## config.mk

```make
export PLATFORM = asap7
export DESIGN_NAME = mem_access_unit
export DESIGN_NICKNAME = d
export VERILOG_FILES = /design/src/rtl/mem_access_unit.sv
export SDC_FILE = /design/constraint.sdc
export NUM_CORES = 1
export LEC_CHECK = 0
export BUFFER_PORTS_ARGS = -buffer_cell BUFx4_ASAP7_75t_R
export CAP_MARGIN = 20
export CORE_MARGIN = 2.5
export CORE_UTILIZATION = 40
export CORNER = BC
export CTS_BUF_LIST = BUFx2_ASAP7_75t_R
export DETAILED_ROUTE_END_ITERATION = 8
export PLACE_DENSITY = 0.71
export SYNTH_ARGS = -nofsm -noshare
export SYNTH_HDL_FRONTEND = slang
export SYNTH_SLANG_ARGS = --single-unit
```

## constraint.sdc

```tcl
# times in ps, capacitances in fF
create_clock -name clk -period 630 [get_ports clk]
set_input_delay 126 -clock clk [delete_from_list [all_inputs] [get_ports clk]]
set_output_delay 126 -clock clk [all_outputs]
set_load 2 [all_outputs]
```

## src/rtl/mem_access_unit.sv

```systemverilog
// Load/store unit between the MEM stage and a word-addressed data memory.
// Sub-word stores are done as read-modify-write; loads are lane-extracted and extended.
module mem_access_unit (
   input  logic        clk,
   input  logic        rst_n,
   input  logic        req_valid,
   output logic        req_ready,
   input  logic        req_we,
   input  logic [1:0]  req_size,
   input  logic        req_sign,
   input  logic [31:0] req_addr,
   input  logic [31:0] req_wdata,
   input  logic [31:0] req_pc,
   output logic        resp_valid,
   output logic [31:0] resp_rdata,
   output logic        resp_err,
   output logic [31:0] mem_addr,
   output logic        mem_we,
   output logic [31:0] mem_wdata,
   output logic [31:0] mem_pc,
   input  logic [31:0] mem_rdata
);

   typedef enum logic [1:0] {IDLE, READ, WRITE, RESP} state_t;

   typedef struct packed {
      logic [31:0] addr;
      logic [31:0] wdata;
      logic [31:0] pc;
      logic [1:0]  size;
      logic        sign;
      logic        we;
   } req_t;

   state_t      state, state_nxt;
   req_t        req_q;
   logic        misaligned;
   logic [7:0]  rd_byte;
   logic [15:0] rd_half;
   logic [31:0] load_ext;
   logic [31:0] merged;

   always_comb begin
      case (req_size)
         2'b01:   misaligned = req_addr[0];
         2'b10:   misaligned = (req_addr[1:0] != 2'b00);
         2'b11:   misaligned = 1'b1;
         default: misaligned = 1'b0;
      endcase
   end

   // Lane extraction / merge operate on the word currently presented by memory.
   always_comb begin
      rd_byte = mem_rdata[7:0];
      case (req_q.addr[1:0])
         2'd1:    rd_byte = mem_rdata[15:8];
         2'd2:    rd_byte = mem_rdata[23:16];
         2'd3:    rd_byte = mem_rdata[31:24];
         default: rd_byte = mem_rdata[7:0];
      endcase
      rd_half = req_q.addr[1] ? mem_rdata[31:16] : mem_rdata[15:0];

      load_ext = mem_rdata;
      case (req_q.size)
         2'b00:   load_ext = {{24{req_q.sign & rd_byte[7]}}, rd_byte};
         2'b01:   load_ext = {{16{req_q.sign & rd_half[15]}}, rd_half};
         default: load_ext = mem_rdata;
      endcase

      merged = mem_rdata;
      if (req_q.size == 2'b00) begin
         case (req_q.addr[1:0])
            2'd0:    merged[7:0]   = req_q.wdata[7:0];
            2'd1:    merged[15:8]  = req_q.wdata[7:0];
            2'd2:    merged[23:16] = req_q.wdata[7:0];
            default: merged[31:24] = req_q.wdata[7:0];
         endcase
      end else if (req_q.addr[1]) begin
         merged[31:16] = req_q.wdata[15:0];
      end else begin
         merged[15:0] = req_q.wdata[15:0];
      end
   end

   always_comb begin
      state_nxt  = state;
      req_ready  = 1'b0;
      resp_valid = 1'b0;
      mem_we     = 1'b0;
      mem_addr   = 32'd0;
      mem_wdata  = 32'd0;
      case (state)
         IDLE: begin
            req_ready = 1'b1;
            if (req_valid) begin
               if (misaligned)                         state_nxt = RESP;
               else if (req_we && req_size == 2'b10)   state_nxt = WRITE;
               else                                    state_nxt = READ;
            end
         end
         READ: begin
            mem_addr  = {req_q.addr[31:2], 2'b00};
            state_nxt = req_q.we ? WRITE : RESP;
         end
         WRITE: begin
            mem_addr  = {req_q.addr[31:2], 2'b00};
            mem_we    = 1'b1;
            mem_wdata = req_q.wdata;
            state_nxt = RESP;
         end
         default: begin
            resp_valid = 1'b1;
            state_nxt  = IDLE;
         end
      endcase
   end

   assign mem_pc = req_q.pc;

   always_ff @(posedge clk or negedge rst_n) begin
      if (!rst_n) state <= IDLE;
      else        state <= state_nxt;
   end

   // resp_* only change on the edge entering RESP so they hold between responses.
   always_ff @(posedge clk or negedge rst_n) begin
      if (!rst_n) begin
         req_q      <= '0;
         resp_rdata <= 32'd0;
         resp_err   <= 1'b0;
      end else begin
         case (state)
            IDLE: begin
               if (req_valid) begin
                  req_q <= '{addr: req_addr, wdata: req_wdata, pc: req_pc,
                             size: req_size, sign: req_sign, we: req_we};
                  if (misaligned) begin
                     resp_rdata <= 32'd0;
                     resp_err   <= 1'b1;
                  end
               end
            end
            READ: begin
               if (req_q.we) begin
                  req_q.wdata <= merged;
               end else begin
                  resp_rdata <= load_ext;
                  resp_err   <= 1'b0;
               end
            end
            WRITE: begin
               resp_rdata <= 32'd0;
               resp_err   <= 1'b0;
            end
            default: ;
         endcase
      end
   end

endmodule

```

==> key figures, run 1 <==
Route
  – Routed WL: 3610 µm
  – First-pass detailed-route iteration total: 4
  – Vias per inst: 7.01
  – DR DRC count: 0
  – Detailed Route Iter0 Violations: 375
  – Vias: 9508
  – DR WL/cell: 2.66 µm
  – Remaining antenna violation count: 0

Job
  – Max cap viols: 0

Floorplanning
  – Row count: 62
  – I/O pin count: 267
  – Die Height: 22.1 µm
  – Die area: 490 µm²
  – Core box area: 286 µm²
  – Initial core utilization: 41.1%
  – Die X-Extent: 22.1 µm

Setup path
  – Worst setup EP type: output pin
  – Worst EP required: 504 ps
  – Reg2reg start: state[1]
  – Worst Path Arrival: 367 ps
  – Critical path fanouts, max: 31
  – Worst Setup SP: state[1]
  – CP startpoint kind: register
  – Setup CP Type: reg2out

Clocking
  – Clock buffer depth: 2
  – CTS tree: done
  – Clk Latency, worst-skew pair: 62 ps
  – Clock Sinks: 135
  – Total CTS buffers: 17
  – Clock transition at path regs: 34 ps
  – CTS Hold Bufs: 0
  – Post-cts resize count: 0
  – H-tree depth: 4
  – Setup Buffers After CTS: 0
  – CTS Root Cell: BUFx2

Logic synthesis
  – Synth cell types: 28
  – Syn Std Cell Area: 117 µm²
  – Register area share after synthesis: 43.6%
  – YS warnings: 1
  – Avg Inst Size Synth: 0.131 µm²
  – Post-Synthesis Cells: 897
  – Flops & latches, synth: 135

Pwr
  – Peak supply drop: 0.00405 V
  – Leakage: 74.2 nW
  – PwrDens: 15200 nW/µm²
  – Power Total: 2.30 mW

STA
  – Worst Skew: 5.07 ps
  – Post-route clock period utilization: 78.2%
  – Slew @ Worst Pin: 389 ps
  – Slew margin rel.: -21.7%
  – RSZ-0062 raised after global routing: false
  – Final Setup Violations: 0
  – Post-route minimum period: 493 ps
  – Final Hold Fails: 0
  – Max Slew Vio Count: 103
  – FMAX: 2030 MHz
  – Total Neg Setup Slack: 0 ps

Final layout
  – Antenna fix cells: 0
  – Layout cell share with drive strength beyond 1: 32.3%
  – Commonest cells after routing, fill and taps aside: BUFx4 (264), AO21x1 (158), NOR2x1 (137)
  – Area Growth Syn to Fin: 28.7%
  – Final Util: 52.9%
  – Layout Nets: 1355
  – Most common cell after layout, fill and taps aside: BUFx4

Hold path
  – Hold_sp: resp_rdata[5]
  – Hold WC Path Type: reg2reg

Global route
  – Largest net degree at the start of global routing: 121
  – Overflow after GRT: 0
  – First-pass GRT wire length: 5170 µm
  – Vias in the first global route: 8332
  – Gr usage total: 8.65%

Placed design
  – Post-DP HPWL: 2850 µm
  – IO buf count: 264
  – RD Place Congestion: 0.600

Run status
  – Failing checks: max-slew violations
  – Status: finished, violations left
[sequential cells by signal, summed over array words and instances, names as in the netlist]
signal / flops
resp_rdata: 32
req_q: 68
resp_err: 1
mem_pc: 32
state: 2
[cell families after synthesis]
kind of cell	share of synthesized area (%)
other	0.0745
AO/OA/AOI/OAI	24.7
AND/OR/NAND/NOR	21.6
buffers and inverters	10.1
flip-flops	43.6
[layout make-up]
class	count	area (µm²)
Tie cell	137	5.99
Multi-Input combinational cell	563	54.4
Sequential cell	135	51.2
Timing Repair Buffer	268	27.3
Tap cell	124	3.62
Fill cell	1505	135
Inverter	98	4.29
Clock buffer	17	1.24
Clock inverter	15	3.09
[synth_stat cells]
cell type	instances	area share [%]
AO222x2	15	2.2
TIELOx1	1	0.037
NOR2x1	137	10
BUFx3	7	0.52
AO211x2	1	0.20
NAND2x2	1	0.12
AND4x1	8	0.70
OR3x1	20	1.5
AND3x2	1	0.087
AO32x1	18	1.8
DFFASRHQNx1	135	44
TIEHIx1	1	0.037
BUFx6f	3	0.37
AO221x1	16	2.0
OA21x2	35	3.0
OAI21x1	7	0.70
AND3x1	37	2.8
AOI21x1	8	0.79
OA211x2	3	0.30
AOI22x1	1	0.12
BUFx2	89	5.5
INVx1	98	3.7
OR2x2	2	0.15
AND2x4	1	0.12
AO21x1	158	12
NAND2x1	42	3.1
AND2x2	38	2.8
OAI22x1	14	1.7
[power by group]
group / leakage [nW] / internal (mW) / switching (mW) / total (mW)
Clock: 2.03 / 0.0595 / 0.152 / 0.212
Sequential: 15.3 / 0.545 / 0.163 / 0.709
Combinational: 56.8 / 0.720 / 0.662 / 1.38
[through the flow]
stage          hold WS (ps)  setup WS (ps)  area, µm²  cells
5_1_grt                39.8            120        151   1357
3_3_place_gp           38.0            217        147   1325
2_1_floorplan          36.9            329        123   1032
3_5_place_dp           38.6            206        147   1325
6_report               39.2            137        151   1357
4_1_cts                39.3            134        151   1357
[per-layer routing]
metal  up-vias  wire length, µm  track usage, %
M7           -                0               0
M6           0                1               0
M5           4              306            4.37
M4         164              621            6.53
M3         737             1450            14.3
M2        5109             1230            18.1
M1        3494                -               -
[worst max-delay path, stage by stage, from the launching register on]
cell	delay (ps)
DFFASRHQNx1	79
INVx1	41
NAND2x1	19
BUFx3	36
AND2x2	64
NOR2x1	19
BUFx4	25
[worst paths after layout]
check / endpoint / slack (ps) / cells after the start
max: mem_addr[27] / 137 / 6
min: resp_rdata[5] / 39 / 1
max reg2reg: req_q[47] / 291 / 5
min reg2reg: resp_rdata[5] / 39 / 1
max in group asynchronous: req_q[96] / 393 / 2
min in group asynchronous: req_q[86] / 70 / 1
No activity file was read; power rests on OpenSTA's default activity.
==> inputs of run 2 (changes only) <==
Clock period 630 ps to 515 ps, I/O delays scaled along.
==> run 2 against run 1 <==
  * The run now ends clean
  * Via count fell by 0.33%
  * Critical path depth decreased by 1
  * Flip-flop and latch count unchanged
  * Critical endpoint is now mem_addr[5]
  * Highest routed layer is now M5
==> key figures, run 2 (synthesized netlist as in run 1, its figures left out) <==
Run status
  – Status: completed

Pwr
  – Peak supply drop: 0.00502 V
  – Register share of total power: 30.5%
  – PwrDens: 18500 nW/µm²
  – Power Total: 2.84 mW
  – Clk pwr share: 10.4%
  – Switching share of power: 42.9%
  – Logic pwr share: 59.1%
  – NetSw: 1.22 mW
  – Leakage: 75.0 nW
  – Pint: 1.62 mW

STA
  – Max Slew Vio Count: 0
  – Slew margin rel.: 2.70%
  – Post-route minimum period: 454 ps
  – FMAX: 2200 MHz
  – RSZ-0062 raised after global routing: false
  – Total Neg Setup Slack: 0 ps
  – Post-route clock period utilization: 88.1%
  – Final Setup Violations: 0
  – Worst Skew: 6.08 ps
  – Final Hold Fails: 0
  – Slew @ Worst Pin: 311 ps

Setup path
  – Worst EP required: 412 ps
  – Worst Path Arrival: 351 ps
  – Setup CP Type: reg2out
  – Critical path fanouts, max: 31
  – Worst setup EP type: output pin
  – CP startpoint kind: register

Final layout
  – Largest register FFs: 68
  – Commonest cells after routing, fill and taps aside: BUFx4 (264), AO21x1 (158), NOR2x1 (137)
  – Antenna fix cells: 0
  – Post-route cell area: 153 µm²
  – Area Growth Syn to Fin: 30.3%
  – Filler instances: 1547
  – Layout cell share with drive strength beyond 1: 32.4%
  – Largest register by flop count: req_q
  – Most common cell after layout, fill and taps aside: BUFx4
  – Fin cells: 1359
  – Layout Nets: 1357

Floorplanning
  – Row count: 62
  – Die Height: 22.1 µm
  – Initial core utilization: 41.1%
  – I/O pin count: 267
  – Die area: 490 µm²
  – Core box area: 286 µm²
  – Die X-Extent: 22.1 µm

Route
  – DR DRC count: 0
  – Detailed Route Iter0 Violations: 298
  – Routed WL: 3590 µm
  – Vias per inst: 6.97
  – First-pass detailed-route iteration total: 6
  – DR WL/cell: 2.64 µm
  – Remaining antenna violation count: 0
  – Vias: 9477

Global route
  – Vias in the first global route: 8493
  – Gr usage total: 8.69%
  – First-pass GRT wire length: 5190 µm
  – Largest net degree at the start of global routing: 109
  – Overflow after GRT: 0

Clocking
  – CTS Root Cell: BUFx2
  – Clk Latency, worst-skew pair: 64 ps
  – CTS tree: done
  – CTS Hold Bufs: 0
  – Post-cts resize count: 0
  – H-tree depth: 4
  – Clock Sinks: 135
  – Setup Buffers After CTS: 0
  – Total CTS buffers: 17
  – Clock transition at path regs: 36 ps
  – Clock buffer depth: 2

Placed design
  – RD Place Congestion: 0.608
  – DP Area: 147 µm²
  – Post-DP HPWL: 2850 µm
  – IO buf count: 264
  – Dpl cells: 1327

Hold path
  – Hold WC Path Type: reg2reg

Job
  – Max cap viols: 0
## run 2: power by group through the flow
stage	Clock, mW	Sequential, mW	Combinational, mW
after detailed placement	0	0.874	1.68
after global routing	0.314	0.879	1.75
after CTS	0.300	0.864	1.68
final	0.296	0.866	1.68
after floorplan	0	0.817	1.32
after global placement	0	0.877	1.66
## run 2: layout make-up
type	instances	area [µm²]	area share, %
clock buffer	17	1.24	0.810
clock inverter	15	4.77	3.12
inverter	98	4.29	2.80
multi-input combinational	563	54.4	35.6
sequential	135	51.2	33.4
tap	124	3.62	2.36
tie	137	5.99	3.92
timing repair buffer	270	27.5	18.0
## run 2: stage by stage
stage / worst slack, ps / util, % / hold slack, ps
2_1_floorplan: 237 / - / 36.9
3_3_place_gp: 143 / 51.5 / 38.0
3_5_place_dp: 135 / 51.5 / 37.9
4_1_cts: 62.1 / 53.6 / 38.8
5_1_grt: 43.6 / 53.6 / 39.9
6_report: 61.4 / 53.6 / 38.5
## run 2: final timing paths
path / start / endpoint / slack [ps] / depth (start not counted)
setup / recovery: state[0] / mem_addr[5] / 61 / 5
hold reg to reg: resp_rdata[2] / resp_rdata[2] / 38 / 1
hold / removal: resp_rdata[2] / resp_rdata[2] / 38 / 1
max in group asynchronous: rst_n / req_q[96] / 325 / 2
min in group asynchronous: rst_n / req_q[79] / 48 / 1
setup reg to reg: req_q[3] / req_q[46] / 194 / 4
## run 2: worst max-delay path, cell delays in order, from the launching register on
cell and delay, ps:
DFFASRHQNx1 85, INVx1 36, NAND2x2 37, AND2x2 65, NOR2x1 18, BUFx4 25
## run 2: routing by layer
metal	vias to the layer above	wire length [µm]	global-route usage [%]
M7	-	0	0
M6	0	0	0
M5	0	288	4.19
M4	158	606	6.36
M3	757	1460	14.7
M2	5064	1230	18.2
M1	3498	-	-
==> inputs of run 3 (changes only) <==
Settings changed: CORE_UTILIZATION 40 to 25, PLACE_DENSITY 0.71 to 0.52.
==> run 3 against run 2 <==
  * First-iteration DRC count decreased by 22%
  * Cell count increased by 2.5%
  * Global-route usage decreased by 2.1 points
  * Routed wire length increased by 11%
  * Non-clock buffer count unchanged
  * Total power decreased by 1.9%
  * Clock skew decreased by 2.2 ps
  * Worst setup slack got worse by 6.8 ps
==> key figures, run 3 (synthesized netlist as in run 1, its figures left out) <==
Run status
  – Status: completed

Global route
  – Vias in the first global route: 8590
  – Largest net degree at the start of global routing: 99
  – First-pass GRT wire length: 5650 µm
  – Overflow after GRT: 0
  – Gr usage total: 6.62%

Hold path
  – Hold Crit Depth: 1
  – Hold WC Path Type: reg2reg

Route
  – First-pass detailed-route iteration total: 4
  – Detailed Route Iter0 Violations: 232
  – Routed WL: 3970 µm
  – DR WL/cell: 2.85 µm
  – Vias per inst: 6.82
  – Vias: 9503
  – DR DRC count: 0
  – Remaining antenna violation count: 0

STA
  – FMAX: 2170 MHz
  – Final Setup Violations: 0
  – Slew @ Worst Pin: 299 ps
  – Worst Skew: 3.93 ps
  – Post-route clock period utilization: 89.4%
  – Total Neg Setup Slack: 0 ps
  – Max Slew Vio Count: 0
  – RSZ-0062 raised after global routing: false
  – Final Hold Fails: 0
  – Final worst slack: 54.5 ps
  – Post-route minimum period: 460 ps
  – Slew margin rel.: 6.55%

Clocking
  – Clock Sinks: 135
  – Clock transition at path regs: 29 ps
  – Setup Buffers After CTS: 0
  – Clock buffer depth: 2
  – H-tree depth: 4
  – CTS tree: done
  – CTS Root Cell: BUFx2
  – Post-cts resize count: 0
  – CTS Hold Bufs: 0
  – Total CTS buffers: 17
  – Clk Latency, worst-skew pair: 63 ps

Setup path
  – Crit-path cells: INVx1 -> NAND2x2 -> AND2x2 -> NOR2x1 -> BUFx4
  – CP startpoint kind: register
  – Worst Path Arrival: 357 ps
  – Top delay family on crit path: simple AND/OR/NAND/NOR gates
  – Critical path's largest stage delay: 85 ps
  – Critical Path Stages: 5
  – CP max-delay cell: DFFASRHQNx1
  – Critical path fanouts, max: 31
  – Buf+Inv Stages, Crit Path: 2
  – Worst EP required: 412 ps
  – Reg2Reg Depth: 6
  – Setup CP Type: reg2out
  – Worst setup EP type: output pin

Placed design
  – Dpl cells: 1361
  – Worst slack at placement: 130 ps
  – IO buf count: 264
  – Post-DP HPWL: 3140 µm
  – RD Place Congestion: 0.545
  – DP Area: 148 µm²

Final layout
  – Post-route cell area: 150 µm²
  – Layout cell share with drive strength beyond 1: 32.4%
  – Fin cells: 1393
  – Most common cell after layout, fill and taps aside: BUFx4
  – Layout Nets: 1357
  – Area Growth Syn to Fin: 28.2%
  – Largest register FFs: 68
  – Antenna fix cells: 0
  – Sequential cell area: 51.2 µm²
  – Largest register by flop count: req_q
  – Area of the multi-input gates: 54.4 µm²
  – Filler instances: 2294
  – Commonest cells after routing, fill and taps aside: BUFx4 (264), AO21x1 (158), NOR2x1 (137)

Floorplanning
  – Die X-Extent: 26.7 µm
  – I/O pin count: 267
  – Die Height: 26.7 µm
  – Die area: 711 µm²
  – Row count: 79
  – Initial core utilization: 25.5%
  – Core box area: 461 µm²

Pwr
  – PwrDens: 18500 nW/µm²
  – Peak supply drop: 0.00416 V
  – Leakage: 74.0 nW

Job
  – Max cap viols: 0
[run 3: cell types whose count changed in the layout (fill, tap and decap cells not counted), sizes merged]
cell,change
CKINVDC,-14
BUF,+2
INV,+12
[run 3: path summary, 6_finish.rpt]
path                                from             end  slack [ps]
setup / recovery                state[0]    mem_addr[27]          55
hold / removal             resp_rdata[3]   resp_rdata[3]          39
setup reg to reg               req_q[69]   resp_rdata[8]         169
hold reg to reg            resp_rdata[3]   resp_rdata[3]          39
max in group asynchronous          rst_n  resp_rdata[25]         331
min in group asynchronous          rst_n       req_q[79]          45
[run 3: through the flow]
step / hold WS (ps) / power [mW] / util (%)
6_report: 38.7 / 2.78 / 32.7
5_1_grt: 38.0 / 2.91 / 32.7
4_1_cts: 38.8 / 2.80 / 32.7
3_5_place_dp: 38.2 / 2.58 / 32.1
3_3_place_gp: 38.2 / 2.57 / 32.1
2_1_floorplan: 36.9 / 2.14 / -
[run 3: area by class of cell]
type	count	share of cell area, %
multi-input combinational	563	36.2
sequential	135	34.0
timing repair buffer	270	18.3
tie	137	3.98
tap	158	3.06
inverter	98	2.85
clock buffer	19	0.921
clock inverter	13	0.659
[run 3: where the power goes]
part	leakage (nW)	switching (mW)	internal (mW)
clock network	1.51	0.160	0.0630
logic	57.2	0.820	0.875
registers	15.3	0.197	0.667
total	74.0	1.18	1.60
[run 3: metal layers]
| metal | wire length [µm] | up-vias | GRT usage [%] |
|---|---|---|---|
| M7 | 0 | - | 0 |
| M6 | 4 | 0 | 0 |
| M5 | 339 | 6 | 3.60 |
| M4 | 601 | 163 | 5.11 |
| M3 | 1580 | 618 | 10.8 |
| M2 | 1440 | 5218 | 13.7 |
| M1 | - | 3498 | - |
[run 3: worst register-to-register path, stage by stage, from the launching register on]
cell and delay [ps]:
DFFASRHQNx1 42, BUFx3 35, INVx1 108, AO211x2 49, OA211x2 40, AND3x2 39, AO221x1 19
